==> config.mk <==
export PLATFORM = ihp-sg13g2
export DESIGN_NAME = cmd_issuer_flat
export DESIGN_NICKNAME = d
export VERILOG_FILES = /design/src/rtl/cmd_issuer_pkg.sv /design/src/rtl/cmd_issuer_if.sv /design/src/rtl/cmd_issuer_fifo.sv /design/src/rtl/cmd_issuer.sv /design/src/flat_wrapper.sv
export SDC_FILE = /design/constraint.sdc
export NUM_CORES = 1
export LEC_CHECK = 0
export BUFFER_PORTS_ARGS = -buffer_cell sg13g2_buf_2
export CORE_ASPECT_RATIO = 1.4
export CORE_MARGIN = 17
export CORE_UTILIZATION = 43
export DETAILED_ROUTE_END_ITERATION = 16
export SLEW_MARGIN = 20
export SYNTH_ARGS = -nofsm -noshare
export SYNTH_HDL_FRONTEND = slang
export SYNTH_SLANG_ARGS = --single-unit
export TNS_END_PERCENT = 5
==> constraint.sdc <==
create_clock -name clk -period 1.48 [get_ports clk]
set_input_delay 0.222 -clock clk [delete_from_list [all_inputs] [get_ports clk]]
set_output_delay 0.222 -clock clk [all_outputs]
set_load 0.1 [all_outputs]
==> src/rtl/cmd_issuer_pkg.sv <==
// cmd_pkg: shared constants for the ALU command issuer.
// Contents: opcode values, bit positions of each field in the command byte,
// entry stage encodings, reject reason codes and a byte-packing helper.
package cmd_pkg;
    localparam logic [1:0] OP_ADD = 2'b00;
    localparam logic [1:0] OP_SUB = 2'b01;
    localparam logic [1:0] OP_MUL = 2'b10;
    localparam logic [1:0] OP_DIV = 2'b11;
    localparam int OP_POS  = 6;
    localparam int N1_POS  = 4;
    localparam int N2_POS  = 2;
    localparam int RID_POS = 0;
    typedef enum logic [1:0] {S_OP = 2'd0, S_N1 = 2'd1, S_N2 = 2'd2, S_RID = 2'd3} stage_t;
    localparam logic [1:0] REJ_NONE = 2'b00;
    localparam logic [1:0] REJ_DIV0 = 2'b01;
    localparam logic [1:0] REJ_FULL = 2'b10;
    function automatic logic [7:0] pack_cmd(logic [1:0] op, logic [1:0] n1, logic [1:0] n2, logic [1:0] rid);
        logic [7:0] c;
        c = 8'h00;
        c[OP_POS +: 2]  = op;
        c[N1_POS +: 2]  = n1;
        c[N2_POS +: 2]  = n2;
        c[RID_POS +: 2] = rid;
        return c;
    endfunction
endpackage

==> src/rtl/cmd_issuer_if.sv <==
// cmd_issuer_if: operator-side field entry and downstream command handshake.
// master drives field_in/field_stb/abort/cmd_ready; slave (cmd_issuer) drives
// cmd_out/cmd_valid/stage_out/reject/rej_code/count_out.
interface cmd_issuer_if #(parameter int CNT_W = 3);
    logic [1:0]       field_in;
    logic             field_stb;
    logic             abort;
    logic [7:0]       cmd_out;
    logic             cmd_valid;
    logic             cmd_ready;
    logic [1:0]       stage_out;
    logic             reject;
    logic [1:0]       rej_code;
    logic [CNT_W-1:0] count_out;
    modport master (
        output field_in, field_stb, abort, cmd_ready,
        input  cmd_out, cmd_valid, stage_out, reject, rej_code, count_out
    );
    modport slave (
        input  field_in, field_stb, abort, cmd_ready,
        output cmd_out, cmd_valid, stage_out, reject, rej_code, count_out
    );
endinterface

==> src/rtl/cmd_issuer_fifo.sv <==
// cmd_fifo: show-ahead synchronous FIFO, DEPTH x 8.
// Ports: clk, rst (async, active-high), push/din write, pop read,
// dout head byte (00 when empty), empty, full, count occupancy.
module cmd_fifo #(
    parameter int DEPTH = 4,
    parameter int CNT_W = $clog2(DEPTH) + 1
) (
    input  logic             clk,
    input  logic             rst,
    input  logic             push,
    input  logic [7:0]       din,
    input  logic             pop,
    output logic [7:0]       dout,
    output logic             empty,
    output logic             full,
    output logic [CNT_W-1:0] count
);
    localparam int PTR_W = $clog2(DEPTH);
    logic [7:0]       r_mem [DEPTH];
    logic [PTR_W-1:0] r_rd;
    logic [PTR_W-1:0] r_wr;
    logic [CNT_W-1:0] r_count;
    logic             w_push;
    logic             w_pop;
    assign empty  = r_count == '0;
    assign full   = r_count == CNT_W'(DEPTH);
    assign w_push = push & ~full;
    assign w_pop  = pop & ~empty;
    assign dout   = empty ? 8'h00 : r_mem[r_rd];
    assign count  = r_count;
    always_ff @(posedge clk or posedge rst) begin
        if (rst) begin
            r_rd    <= '0;
            r_wr    <= '0;
            r_count <= '0;
        end else begin
            r_rd    <= r_rd + PTR_W'(w_pop);
            r_wr    <= r_wr + PTR_W'(w_push);
            r_count <= r_count + CNT_W'(w_push) - CNT_W'(w_pop);
        end
    end
    always_ff @(posedge clk) begin
        if (w_push) r_mem[r_wr] <= din;
    end
endmodule

==> src/rtl/cmd_issuer.sv <==
// cmd_issuer: assembles 2-bit fields into ALU command bytes and queues them.
// Ports: clk, rst (async, active-high), bus (cmd_issuer_if.slave) carrying
// field entry, abort, the cmd valid/ready handshake, stage, reject status and occupancy.
module cmd_issuer
    import cmd_pkg::*;
#(
    parameter int DEPTH = 4,
    parameter int CNT_W = $clog2(DEPTH) + 1
) (
    input  logic         clk,
    input  logic         rst,
    cmd_issuer_if.slave  bus
);
    stage_t     r_state;
    stage_t     w_next;
    logic [1:0] r_op;
    logic [1:0] r_n1;
    logic [1:0] r_n2;
    logic       r_reject;
    logic [1:0] r_rej_code;
    logic       w_take;
    logic       w_done;
    logic       w_div0;
    logic       w_full;
    logic       w_empty;
    logic       w_push;
    logic       w_rej;
    logic [7:0] w_byte;
    always_comb begin
        w_take = bus.field_stb & ~bus.abort;
        w_next = bus.abort ? S_OP : (w_take ? stage_t'(r_state + 2'd1) : r_state);
        w_done = w_take & (r_state == S_RID);
        w_div0 = (r_op == OP_DIV) & (r_n2 == 2'b00);
        // full is judged on the pre-edge count, so a same-cycle pop cannot make room
        w_push = w_done & ~w_div0 & ~w_full;
        w_rej  = w_done & (w_div0 | w_full);
        w_byte = pack_cmd(r_op, r_n1, r_n2, bus.field_in);
    end
    always_ff @(posedge clk or posedge rst) begin
        if (rst) begin
            r_state    <= S_OP;
            r_op       <= 2'b00;
            r_n1       <= 2'b00;
            r_n2       <= 2'b00;
            r_reject   <= 1'b0;
            r_rej_code <= REJ_NONE;
        end else begin
            r_state    <= w_next;
            r_op       <= (w_take && r_state == S_OP) ? bus.field_in : r_op;
            r_n1       <= (w_take && r_state == S_N1) ? bus.field_in : r_n1;
            r_n2       <= (w_take && r_state == S_N2) ? bus.field_in : r_n2;
            r_reject   <= w_rej;
            r_rej_code <= w_rej ? (w_div0 ? REJ_DIV0 : REJ_FULL) : r_rej_code;
        end
    end
    cmd_fifo #(.DEPTH(DEPTH), .CNT_W(CNT_W)) u_fifo (
        .clk   (clk),
        .rst   (rst),
        .push  (w_push),
        .din   (w_byte),
        .pop   (bus.cmd_valid & bus.cmd_ready),
        .dout  (bus.cmd_out),
        .empty (w_empty),
        .full  (w_full),
        .count (bus.count_out)
    );
    assign bus.cmd_valid = ~w_empty;
    assign bus.stage_out = r_state;
    assign bus.reject    = r_reject;
    assign bus.rej_code  = r_rej_code;
endmodule

==> src/flat_wrapper.sv <==
// flat-port wrapper written by rule: the top's interface ports become plain ports
module cmd_issuer_flat import cmd_pkg::*;
#(
    parameter int DEPTH = 4,
    parameter int CNT_W = $clog2(DEPTH) + 1
)
  (clk, rst, bus_field_in, bus_field_stb, bus_abort, bus_cmd_ready, bus_cmd_out, bus_cmd_valid, bus_stage_out, bus_reject, bus_rej_code, bus_count_out);
  cmd_issuer_if #(.CNT_W(CNT_W)) bus_i ();
  input  logic clk;
  input  logic rst;
  input wire logic [$bits(bus_i.field_in)-1:0] bus_field_in;
  input wire logic [$bits(bus_i.field_stb)-1:0] bus_field_stb;
  input wire logic [$bits(bus_i.abort)-1:0] bus_abort;
  input wire logic [$bits(bus_i.cmd_ready)-1:0] bus_cmd_ready;
  output wire logic [$bits(bus_i.cmd_out)-1:0] bus_cmd_out;
  output wire logic [$bits(bus_i.cmd_valid)-1:0] bus_cmd_valid;
  output wire logic [$bits(bus_i.stage_out)-1:0] bus_stage_out;
  output wire logic [$bits(bus_i.reject)-1:0] bus_reject;
  output wire logic [$bits(bus_i.rej_code)-1:0] bus_rej_code;
  output wire logic [$bits(bus_i.count_out)-1:0] bus_count_out;
  assign bus_i.field_in = bus_field_in;
  assign bus_i.field_stb = bus_field_stb;
  assign bus_i.abort = bus_abort;
  assign bus_i.cmd_ready = bus_cmd_ready;
  assign bus_cmd_out = bus_i.cmd_out;
  assign bus_cmd_valid = bus_i.cmd_valid;
  assign bus_stage_out = bus_i.stage_out;
  assign bus_reject = bus_i.reject;
  assign bus_rej_code = bus_i.rej_code;
  assign bus_count_out = bus_i.count_out;
  cmd_issuer #(.DEPTH(DEPTH), .CNT_W(CNT_W)) u_core (.clk(clk), .rst(rst), .bus(bus_i));
endmodule
Word level (Yosys, flattened, before mapping). Memory sizes are Yosys's and may differ from the RTL's. Cells that the tools add are included.

Add/subtract/negate cells: 5. Reduce and logical (&&, ||, !) cells: 7. Bitwise operators: 14. Muxes and demuxes: 6. Equality and inequality tests: 5.

Operators with widths (number): $and A1 B1 Y1 (9); $mux W8 (1); $eq A2 B2 Y1 const B (3); $mux W2 (3); $add A2 B1 Y2 (2); $logic_not A2 Y1 (2); $not A1 Y1 (4); $add A3 B1 Y3 (1); $eq A3 B3 Y1 const B (1); $logic_and A1 B1 Y1 (3); $logic_not A3 Y1 (1); $sub A3 B1 Y3 (1); $add A2 B1 Y2 const B (1); $eq A2 B1 Y1 const B (1); $mux W1 (2); $reduce_bool A2 Y1 (1); $or A1 B1 Y1 (1).

Logic and storage cells: 47. Input bits: 7. Bits in registers: 18. Memory bits (writable): 32. Memories kept: 1.

Memories: u_core.u_fifo.r_mem (depth 4, bits a word 8, rd ports 1, clocked after memory_dff 0, write ports 1, RTL line cmd_issuer_fifo.sv:19) `logic [7:0] r_mem [DEPTH];`.

Longest topological paths before layout. Gate-level depths: netlist of the first run.

Depth after elaboration: 8. Depth in mapped cells: 7. Mapped depth without buffers: 5.

Hierarchy. Synthesis of the first run repeated with hierarchy kept, for this count alone.

Cells, all modules: 182. Area, all modules: 4318.3 µm².

By module, submodules not included: cmd_fifo (times used 1, cells an instance 138, area an instance 3398.4 µm², seq. area each 1910.6 µm²); cmd_issuer (times used 1, cells an instance 44, area an instance 919.9 µm², seq. area each 538.9 µm²).

Worst setup path after synthesis of the first run. No wires, ideal clock.

Path kind: register to output. Start point: reg u_core.u_fifo.r_count[1], in the netlist u_core.u_fifo.count[1]. End point: out bus_cmd_out[0]. Data arrival time: 1.356 ns. Setup slack: -0.098 ns. Data required time: 1.258 ns. Path buffers: 0. Cell stages (with the launch flop): 3. Cell sequence: dfrbpq_1 -> nor3_2 -> nor2b_1.

Longest elaborated chain between the ends: 2.

RTL lines: start, declared (RTL line cmd_issuer_fifo.sv:22) `logic [CNT_W-1:0] r_count;`; start signal, assigned (RTL line cmd_issuer_fifo.sv:39) `r_count <= r_count + CNT_W'(w_push) - CNT_W'(w_pop);`; $logic_not A3 Y1 (RTL line cmd_issuer_fifo.sv:25) `assign empty = r_count == '0;`; $mux W8 (RTL line cmd_issuer_fifo.sv:29) `assign dout = empty ? 8'h00 : r_mem[r_rd];`; end, declared (RTL line flat_wrapper.sv:15) `output wire logic [$bits(bus_i.cmd_out)-1:0] bus_cmd_out;`.

Every way passes these cells.

Worst setup path in the final report of the first run.
Start point: reg u_core.u_fifo.r_rd[0]. End point: out bus_cmd_out[6].

Longest elaborated chain between the ends: 2.

RTL lines: start, declared (RTL line cmd_issuer_fifo.sv:20) `logic [PTR_W-1:0] r_rd;`; start signal, assigned (RTL line cmd_issuer_fifo.sv:37) `r_rd <= r_rd + PTR_W'(w_pop);`; $mem_v2 Z4 W8; $mux W8 (RTL line cmd_issuer_fifo.sv:29).

Every way passes these cells.

==> results.md, run 1 <==
* Filler Cells Inserted at 538
* Share of cells above drive strength 1 at 16.41%
* RSZ-0062 raised after global routing: no
* Global-route wire length before repair at 10250 µm
* Metal4 Use GR at 0%
* Synth unique cells at 31
* Lkg Pwr at 307.5 nW
* Wirelength, routed at 6211 µm
* DR WL Metal3 at 2621 µm
* CORE AREA at 0.009471 mm²
* Longest Clk Path Bufs at 2
* Die area at 0.01792 mm²
* Cell count after synthesis at 182
* Most frequent standard cell in the layout excluding fill and tap cells: dfrbpq_1
* Routed len/inst at 24.26 µm
* Slew Limit Headroom at 86.85%
* Req. time, crit path at 1260 ps
* Vias/cell at 5.691
* GRT busiest layer: Metal2
* Post-CTS Setup Repair Bufs at 0
* Die width at 118.1 µm
* Hold Crit Class: input pin to flip-flop
* DR pass1 iterations at 4
* Hpwl dp at 4696 µm
* Hold EP: u_core.bus.stage_out[1]$_DFFE_PP0P_
* CTS tree: built
* Overflow after GRT at 0
* GR Util Metal3 at 7.985%
* DP Cell Count at 241
* Global Route Usage Sum at 5.277%
* Nets@finish at 259
* Slew @ Worst Pin at 329.6 ps
* Highest Clock Rate at 718.9 MHz
* Number of clock sinks at 50
* CTS root buffer: buf_4
* Worst-Skew Late Latency at 240 ps
* Worst Path Arrival at 1170 ps
* Commonest cells after routing, fill and taps aside: dfrbpq_1, mux2_1, tiehi
* Final Cycle Share at 93.99%
* Max Slew Vio Count at 0
* DRC Markers at 0
* Area Growth Syn to Fin at 15.13%
* Reg2reg start: u_core.u_fifo.count[1]$_DFF_PP0_
* Status: finished, final reports clean
* R2R Setup Slk at 270 ps
* Sequential area share after synthesis at 57.54%
* Metal2 Use GR at 13.77%
* # H-tree levels at 3
* CP endpoint kind: output port
* Clock buffer count from CTS at 9
* Hold wc startpoint: bus_abort
* R2R cell count at 6
* Worst-path clk slew at 50 ps
* Max_cap viols at 0
* Routed Antenna Nets at 0
* Synth warnings at 1
* RR Endpoint: u_core.u_fifo.r_mem[3][0]$_DFFE_PP_
* Iter 0 DRT Violations at 88
* Synth Cell Area at 0.004257 mm²
* Diodes inserted at 0
* IO Port Bufs at 23
* DR WL Metal4 at 65 µm
* Pin count of the biggest net entering global routing at 9
* Skew final at 2.373 ps
* Cell Count, Final, Fillers Out at 256
* Endpoints failing hold at 0
* Pins over their fanout limit at 0
* Max Fanout on Critical Path at 8
* RD Place Congestion at 0.4928
* DR vias at 1457
* WL Metal2 at 3524 µm
* Final instance area at 0.004901 mm²
* Hold buffer count at CTS at 0
* WHS Path Cells at 2
* Initial antenna violation count at 0
* Starting density of the core at 44.94%
* Max VDD drop at 7.958 mV
* Standard-cell row count at 30
* Yosys reg bits at 50
* Vias in the first global route at 1613
* Die H at 151.7 µm
* Minimum clock period at 1391 ps
* Taps Inserted at 0
* Final setup viols at 0
* Pwr dens at 713.0 mW/mm²
* IO Pins at 24
* Avg Cell Area, Syn at 23.39 µm²
* Cell Area, Placed at 0.004716 mm²
* Critical path type: flip-flop to output port
* Critical Path Source Type: flip-flop
final cells by class:
type | count | area [µm²] | area share (%)
Inverter | 7 | 38.10 | 0.7775
Clock buffer | 9 | 130.6 | 2.666
Multi-Input combinational cell | 115 | 1657 | 33.80
Clock inverter | 6 | 32.66 | 0.6664
Timing Repair Buffer | 37 | 361.1 | 7.368
Sequential cell | 50 | 2449 | 49.98
Tie cell | 32 | 232.2 | 4.739
routing by layer:
layer | vias to the layer above | share of wire [%]
Metal1 | 803 | -
Metal2 | 646 | 57
Metal3 | 8 | 42
Metal4 | 0 | 1.0
Metal5 | - | 0
through the flow:
step	worst slack, ps	util (%)	TNS, ps	total power, W	hold slack, ps
4_1_cts	50.66	51.51	0	0.003518	118.8
2_1_floorplan	-97.60	-	-780.8	0.002831	277.9
6_report	88.90	51.74	0	0.003494	127.9
3_3_place_gp	168.5	49.79	0	0.002989	269.7
3_5_place_dp	131.2	49.79	0	0.002994	273.3
5_1_grt	0.2157	51.74	0	0.003635	104.9
critical path, cell delays in order, from the launching register on:
cell and delay (ps):
dfrbpq_1 220, buf_4 190, mux4_1 250, nor2b_1 80, buf_2 200
cell families after synthesis:
kind of cell / Yosys count / synth area share (%)
AOI/OAI and AO/OA: 11 / 2.685
xor gates and xnor gates: 6 / 2.046
buffers and inverters: 16 / 3.367
DFF: 50 / 57.54
muxes: 44 / 22.51
other: 1 / 0.1705
and+or+nand+nor: 54 / 11.68
timing repair:
action	CTS	global route
endpoints found under the setup margin	0	4
hold endpoints to repair	0	0
gates resized for setup	0	4
worst max path at each step:
| stage | slack (ps) | cells after the start | start | endpoint |
|---|---|---|---|---|
| after floorplan | -100 | 2 | u_core.u_fifo.count[1]$_DFF_PP0_ | bus_cmd_out[0] |
| after global placement | 170 | 7 | bus_field_stb | u_core.u_fifo.r_mem[3][4]$_DFFE_PP_ |
| after detailed placement | 130 | 7 | bus_field_stb | u_core.u_fifo.r_mem[2][4]$_DFFE_PP_ |
| after CTS | 50 | 4 | u_core.u_fifo.r_rd[0]$_DFF_PP0_ | bus_cmd_out[0] |
| after global routing | 0.2 | 4 | u_core.u_fifo.r_rd[0]$_DFF_PP0_ | bus_cmd_out[6] |
| final | 90 | 4 | u_core.u_fifo.r_rd[0]$_DFF_PP0_ | bus_cmd_out[6] |
where the power goes:
part | total (W) | internal [W] | switching, W
sequential | 0.00220 | 0.00207 | 0.000125
combinational | 0.000766 | 0.000394 | 0.000372
clock | 0.000530 | 0.000236 | 0.000293
cell usage after synthesis (all sizes together):
library cell	number	share of area [%]
and3	2	0.60
or2	1	0.21
mux2	36	15
nand3	4	0.85
nor2	12	2.0
nand3b	4	1.2
tiehi	1	0.17
xor2	2	0.68
and2	2	0.43
buf	9	2.5
xnor2	4	1.4
nand2b	1	0.21
a221oi	2	0.68
and4	2	0.68
nor2b	9	2.0
nor3	3	0.81
nor4	1	0.26
nand2	12	2.1
nand4	1	0.26
a21oi	3	0.64
o21ai	5	1.1
dfrbpq	50	58
mux4	8	7.2
inv	7	0.90
a21o	1	0.30
flip-flops by register name (all words and copies together), names as in the netlist:
signal                cells
u_core.bus.reject         1
u_core.u_fifo.r_rd        2
u_core.r_n2               2
u_core.u_fifo.r_wr        2
u_core.u_fifo.count       3
u_core.bus.stage_out      2
u_core.u_fifo.r_mem      32
u_core.bus.rej_code       2
u_core.r_op               2
u_core.r_n1               2
No activity file was read; power rests on OpenSTA's default activity.
==> inputs of run 2 (changes only) <==
Settings changed: PLACE_DENSITY from default to 0.62.
==> run 2 against run 1 <==
Effect of this change:
- routed wire length grew 4.6%
- power grew 0.74%
- first-iteration DRC count shrank 23%
- clock power grew 0.8%
- core utilization shrank 0.11 points
- clock skew grew 1.4 ps
- largest cell class unchanged
==> results.md, run 2 (synthesis gave the netlist of run 1 again) <==
* Hold wc startpoint: bus_abort
* Initial antenna violation count at 0 (unchanged)
* Overflow after GRT at 0 (unchanged)
* Reg2reg start: u_core.u_fifo.count[1]$_DFF_PP0_
* WL Metal2 at 3856 µm (+9.4%)
* Req. time, crit path at 1260 ps (about the same)
* Seq pwr share at 62.8% (about the same)
* DR WL Metal3 at 2620 µm (about the same)
* Filler Cells Inserted at 537 (-0.19%)
* PnR worst setup slack at 106.1 ps (+17.20 ps)
* Global Route Usage Sum at 5.464% (+0.19 points)
* Clock buffer count from CTS at 9 (unchanged)
* Vias/cell at 5.588 (-1.8%)
* Pwr dens at 719.9 mW/mm² (+0.97%)
* Area Growth Syn to Fin at 14.88%
* Die width at 118.1 µm (unchanged)
* Routed len/inst at 25.28 µm (+4.2%)
* DR pass1 iterations at 4 (unchanged)
* Post-CTS Setup Repair Bufs at 0 (unchanged)
* Max_cap viols at 0 (unchanged)
* Skew final at 3.801 ps (+1.428 ps)
* CP endpoint kind: output port
* Worst-Skew Late Latency at 230 ps (about the same)
* Critical Path Source Type: flip-flop
* Number of clock sinks at 50 (unchanged)
* Status: finished, final reports clean
* Routed Antenna Nets at 0 (unchanged)
* Switch Pwr at 0.0008075 W (+2.3%)
* Largest Register: u_core.u_fifo.r_mem
* CORE AREA at 0.009471 mm² (unchanged)
* Vias in the first global route at 1581 (-2.0%)
* Die H at 151.7 µm (unchanged)
* Nets@finish at 260 (+0.39%)
* Worst-path clk slew at 50 ps (about the same)
* DR vias at 1436 (-1.4%)
* IO Port Bufs at 23 (unchanged)
* Max VDD drop at 3.701 mV (-53%)
* Starting density of the core at 44.94% (unchanged)
* Max Slew Vio Count at 0 (unchanged)
* Clock power frac at 15.2% (about the same)
* Final Cycle Share at 92.83% (-1.2 points)
* Most frequent standard cell in the layout excluding fill and tap cells: dfrbpq_1
* Minimum clock period at 1374 ps (-17.20 ps)
* Endpoints failing hold at 0 (unchanged)
* RR Endpoint: u_core.u_fifo.r_mem[3][1]$_DFFE_PP_
* CTS tree: built
* Standard-cell row count at 30 (unchanged)
* Die area at 0.01792 mm² (unchanged)
* Pins over their fanout limit at 0 (unchanged)
* Longest Clk Path Bufs at 2 (unchanged)
* Taps Inserted at 0 (unchanged)
* Highest Clock Rate at 727.9 MHz (+1.3%)
* Diodes inserted at 0 (unchanged)
* Hpwl dp at 4785 µm (+1.9%)
* Slew @ Worst Pin at 260.0 ps (-69.59 ps)
* Commonest cells after routing, fill and taps aside: dfrbpq_1, mux2_1, tiehi
* Lkg Pwr at 307.9 nW (+0.14%)
* Crit. Startpoint: u_core.u_fifo.r_rd[0]$_DFF_PP0_
* Area of the multi-input gates at 0.001657 mm² (unchanged)
* Share of cells above drive strength 1 at 16.34% (-0.064 points)
* R2R cell count at 6 (unchanged)
* Pin count of the biggest net entering global routing at 9 (unchanged)
* Global-route wire length before repair at 10450 µm (+2.0%)
* IO Pins at 24 (unchanged)
* Iter 0 DRT Violations at 68 (-23%)
* DRC Markers at 0 (unchanged)
* Final setup viols at 0 (unchanged)
* Critical path type: flip-flop to output port
* CP endpoint: bus_cmd_out[0]
* Final design utilization at 51.63% (-0.11 points)
* R2R Setup Slk at 260 ps (about the same)
* Largest register FFs at 32 (unchanged)
* RSZ-0062 raised after global routing: no
* RD Place Congestion at 0.5233 (+6.2%)
* CTS root buffer: buf_4
* Max Fanout on Critical Path at 7 (-1)
* Post-place setup slack at 138.5 ps (+7.271 ps)
* Hold buffer count at CTS at 0 (unchanged)
* Worst Path Arrival at 1150 ps (-20 ps)
* Comb power frac at 22.1% (+0.2 points)
* Sw frac at 22.94% (+0.34 points)
* Slew Limit Headroom at 89.63% (+2.8 points)
* Internal power at 0.002712 W (+0.30%)
* Wirelength, routed at 6497 µm (+4.6%)
* # H-tree levels at 3 (unchanged)
* DR WL Metal4 at 20 µm (-69%)
* Hold Crit Class: input pin to flip-flop
* Post-route setup TNS at 0 ps (unchanged)
* Register Area at 0.002449 mm² (unchanged)
[run 2: repair_timing]
action | in CTS | in global routing
gates resized for setup | 0 | 1
hold endpoints to repair | 0 | 0
endpoints found under the setup margin | 0 | 2
[run 2: critical path, cell delays in order, from the launching register on]
cell and delay [ps]:
dfrbpq_1 260, buf_8 140, mux4_1 230, nor2b_1 80, buf_2 190
[run 2: through the flow]
stage | total power [W] | cells | area [µm²] | hold slack, ps
floorplan | 0.002831 | 213 | 4482 | 277.9
global placement | 0.003013 | 242 | 4725 | 270.1
detailed placement | 0.003017 | 242 | 4725 | 272.1
CTS | 0.003551 | 257 | 4888 | 123.3
global route | 0.003675 | 257 | 4890 | 103.7
finish | 0.003520 | 257 | 4890 | 131.1
[run 2: worst min-delay path by stage]
| stage | slack (ps) | cells past startpoint | end |
|---|---|---|---|
| 6_report | 130 | 2 | u_core.bus.stage_out[1]$_DFFE_PP0P_ |
| 4_1_cts | 120 | 2 | u_core.bus.stage_out[1]$_DFFE_PP0P_ |
| 3_3_place_gp | 270 | 1 | u_core.u_fifo.r_rd[1]$_DFF_PP0_ |
| 5_1_grt | 100 | 2 | u_core.bus.stage_out[0]$_DFFE_PP0P_ |
| 3_5_place_dp | 270 | 1 | u_core.u_fifo.r_rd[1]$_DFF_PP0_ |
| 2_1_floorplan | 280 | 1 | u_core.bus.stage_out[0]$_DFFE_PP0P_ |
[run 2: routing by layer]
layer   global-route usage (%)  part of all wire (%)  up-vias
Metal2                   15.04                    59      629
Metal1                       -                     -      801
Metal5                       0                     0        -
Metal3                   7.666                    40        6
Metal4                       0                  0.31        0
[run 2: area by class of cell]
cell class	count	area share (%)
repair buffers	38	7.161
clock inverters	6	0.6679
flip-flops and latches	50	50.09
tie cells	32	4.750
inverters	7	0.7792
clock buffers	9	2.672
multi-input cells	115	33.88
[run 2: power groups by stage]
stage	logic, W	clock network [W]	registers (W)
floorplan	0.000587	0	0.00224
global placement	0.000777	0	0.00224
detailed placement	0.000778	0	0.00224
CTS	0.000784	0.000552	0.00221
global route	0.000836	0.000607	0.00223
finish	0.000777	0.000534	0.00221
==> inputs of run 3 (changes only) <==
Settings changed: CORE_UTILIZATION 43 to 45, PLACE_DENSITY 0.62 to 0.67.
Clock period 1.48 ns to 1.14 ns, I/O delays scaled along.
==> run 3 against run 2 <==
Effect of this change:
- register-to-register slack got worse by 170 ps
- sequential cell count did not move
- critical path type unchanged
- cell count rose by 6.2%
- the flow now finishes with violations (negative setup slack)
- critical path depth did not move
- combinational power rose by 70%
- count of clock-buffer cells in the layout rose by 1
- power rose by 38%
- clock skew rose by 3.0 ps
- sequential power rose by 28%
- hold slack got worse by 53 ps
- critical endpoint unchanged
==> results.md, run 3 (synthesis gave the netlist of run 1 again) <==
* Status: finished, violations left
* Failing checks: negative setup slack
* DR vias at 1488 (+3.6%)
* Largest Register: u_core.u_fifo.r_mem
* Critical Path Source Type: flip-flop
* Vias/cell at 5.451 (-2.5%)
* Overall Power at 0.004853 W (+38%)
* RR Endpoint: u_core.u_fifo.r_mem[2][3]$_DFFE_PP_
* Initial antenna violation count at 0 (unchanged)
* DR pass1 iterations at 4 (unchanged)
* IO Port Bufs at 23 (unchanged)
* Slew @ Worst Pin at 217.5 ps (-42.52 ps)
* Post-place setup slack at -25.50 ps (-164.0 ps)
* Routed Antenna Nets at 0 (unchanged)
* DP Cell Count at 256 (+5.8%)
* Final Cycle Share at 101.3%
* Worst Path Arrival at 980 ps (-170 ps)
* CTS tree: built
* Starting density of the core at 47.59% (+2.6 points)
* Pin count of the biggest net entering global routing at 9 (unchanged)
* # H-tree levels at 3 (unchanged)
* Comb power frac at 27.2% (+5.1 points)
* Req. time, crit path at 970 ps (-290 ps)
* Pwr dens at 887.1 mW/mm² (+23%)
* Longest Clk Path Bufs at 2 (unchanged)
* Reg2reg start: u_core.u_fifo.count[1]$_DFF_PP0_
* Internal power at 0.003760 W (+39%)
* Wirelength, routed at 6242 µm (-3.9%)
* R2R cell count at 6 (unchanged)
* Largest register FFs at 32 (unchanged)
* Worst-path clk slew at 50 ps (about the same)
* Highest Clock Rate at 866.1 MHz
* Pins over their fanout limit at 0 (unchanged)
* Hold buffer count at CTS at 0 (unchanged)
* RSZ-0062 raised after global routing: yes
* Routed len/inst at 22.86 µm (-9.6%)
* Switch Pwr at 0.001093 W (+35%)
* Share of cells above drive strength 1 at 23.44% (+7.1 points)
* Die width at 116.2 µm (-1.6%)
* Most frequent standard cell in the layout excluding fill and tap cells: dfrbpq_1
* CP endpoint: bus_cmd_out[0]
* CORE AREA at 0.008945 mm² (-5.6%)
* Global Route Usage Sum at 5.552% (+0.088 points)
* Global-route wire length before repair at 10410 µm (-0.41%)
* Overflow after GRT at 0 (unchanged)
* Seq pwr share at 58.2% (-4.6 points)
* Skew final at 6.840 ps (+3.039 ps)
* Iter 0 DRT Violations at 76 (+12%)
* Vias in the first global route at 1678 (+6.1%)
* Crit. Startpoint: u_core.u_fifo.r_rd[0]$_DFF_PP0_
* IO Pins at 24 (unchanged)
* DRC Markers at 0 (unchanged)
* Final setup viols at 8 (+8)
* Hpwl dp at 4795 µm (+0.21%)
* Minimum clock period at 1155 ps
* Die area at 0.01732 mm² (-3.3%)
* Commonest cells after routing, fill and taps aside: dfrbpq_1, mux2_1, tiehi
* Taps Inserted at 0 (unchanged)
* CTS root buffer: buf_4
* R2R Setup Slk at 90 ps (-170 ps)
* Nets@finish at 275 (+5.8%)
* PnR worst setup slack at -14.55 ps (-120.7 ps)
* Clock power frac at 14.6% (-0.6 points)
* Max Slew Vio Count at 0 (unchanged)
* Max VDD drop at 8.609 mV (+130%)
* Area Growth Syn to Fin at 28.52%
* Endpoints failing hold at 0 (unchanged)
* Number of clock sinks at 50 (unchanged)
* CP endpoint kind: output port
* Hold Crit Class: input pin to flip-flop
* Diodes inserted at 0 (unchanged)
* Cell Count, Final, Fillers Out at 273 (+6.2%)
* Standard-cell row count at 29 (-3.3%)
* Slew Limit Headroom at 91.33% (+1.7 points)
* Sw frac at 22.51% (-0.43 points)
* Worst-Skew Late Latency at 230 ps (about the same)
* RD Place Congestion at 0.4727 (-9.7%)
* Critical path type: flip-flop to output port
* Max Fanout on Critical Path at 7 (unchanged)
* Die H at 149.1 µm (-1.7%)
* Max_cap viols at 0 (unchanged)
* Clock buffer count from CTS at 9 (unchanged)
* Lkg Pwr at 255.4 nW (-17%)
## run 3: cell types whose count changed in the layout (fill, tap and decap cells not counted), sizes merged
cell,change
buf,+16
## run 3: power groups by stage
stage / Sequential [W] / Combinational (W) / Clock (W)
5_1_grt: 0.00285 / 0.00140 / 0.000790
6_report: 0.00282 / 0.00132 / 0.000707
4_1_cts: 0.00283 / 0.00133 / 0.000722
2_1_floorplan: 0.00292 / 0.000794 / 0
3_3_place_gp: 0.00284 / 0.00127 / 0
3_5_place_dp: 0.00285 / 0.00128 / 0
## run 3: area by class of cell
cell class	count	area, µm²
sequential	50	2460
inverter	7	43.55
timing repair buffer	53	878.2
fill	450	3475
clock buffer	10	137.9
multi-input combinational	115	1686
clock inverter	6	32.66
tie	32	232.2
## run 3: worst min-delay path by stage
stage / from / to / slack, ps / cells after the start
5_1_grt: bus_abort / u_core.bus.stage_out[0]$_DFFE_PP0P_ / 60 / 2
3_3_place_gp: u_core.u_fifo.r_rd[1]$_DFF_PP0_ / u_core.u_fifo.r_rd[1]$_DFF_PP0_ / 270 / 1
6_report: bus_abort / u_core.bus.stage_out[0]$_DFFE_PP0P_ / 80 / 2
2_1_floorplan: bus_abort / u_core.bus.stage_out[0]$_DFFE_PP0P_ / 230 / 1
4_1_cts: bus_abort / u_core.bus.stage_out[0]$_DFFE_PP0P_ / 70 / 2
3_5_place_dp: u_core.u_fifo.r_rd[1]$_DFF_PP0_ / u_core.u_fifo.r_rd[1]$_DFF_PP0_ / 280 / 1
## run 3: critical path: stages, from the launching register on
cell and delay (ps):
dfrbpq_2 210, buf_16 90, mux4_1 190, nor2b_2 140, buf_16 110
## run 3: routing by layer
layer	GRT usage [%]	up-vias	wire, µm
Metal5	0	-	0
Metal3	8.293	4	2651
Metal2	14.89	644	3583
Metal1	-	840	-
Metal4	0	0	7
## run 3: what timing repair did
item	in CTS	in global routing
gates resized for setup	5	2
pin swaps	1	1
setup buffers	2	0
setup endpoints to repair	8	23
## run 3: per-stage QoR
stage / util, % / hold WS (ps) / setup TNS (ps) / cell area (µm²)
2_1_floorplan: - / 226.8 / -1342 / 4525
3_3_place_gp: 58.68 / 274.5 / -19.33 / 5249
3_5_place_dp: 58.68 / 276.7 / -142.4 / 5249
4_1_cts: 61.14 / 71.67 / -275.6 / 5469
5_1_grt: 61.16 / 56.53 / -725.7 / 5470
6_report: 61.16 / 77.91 / -79.35 / 5470
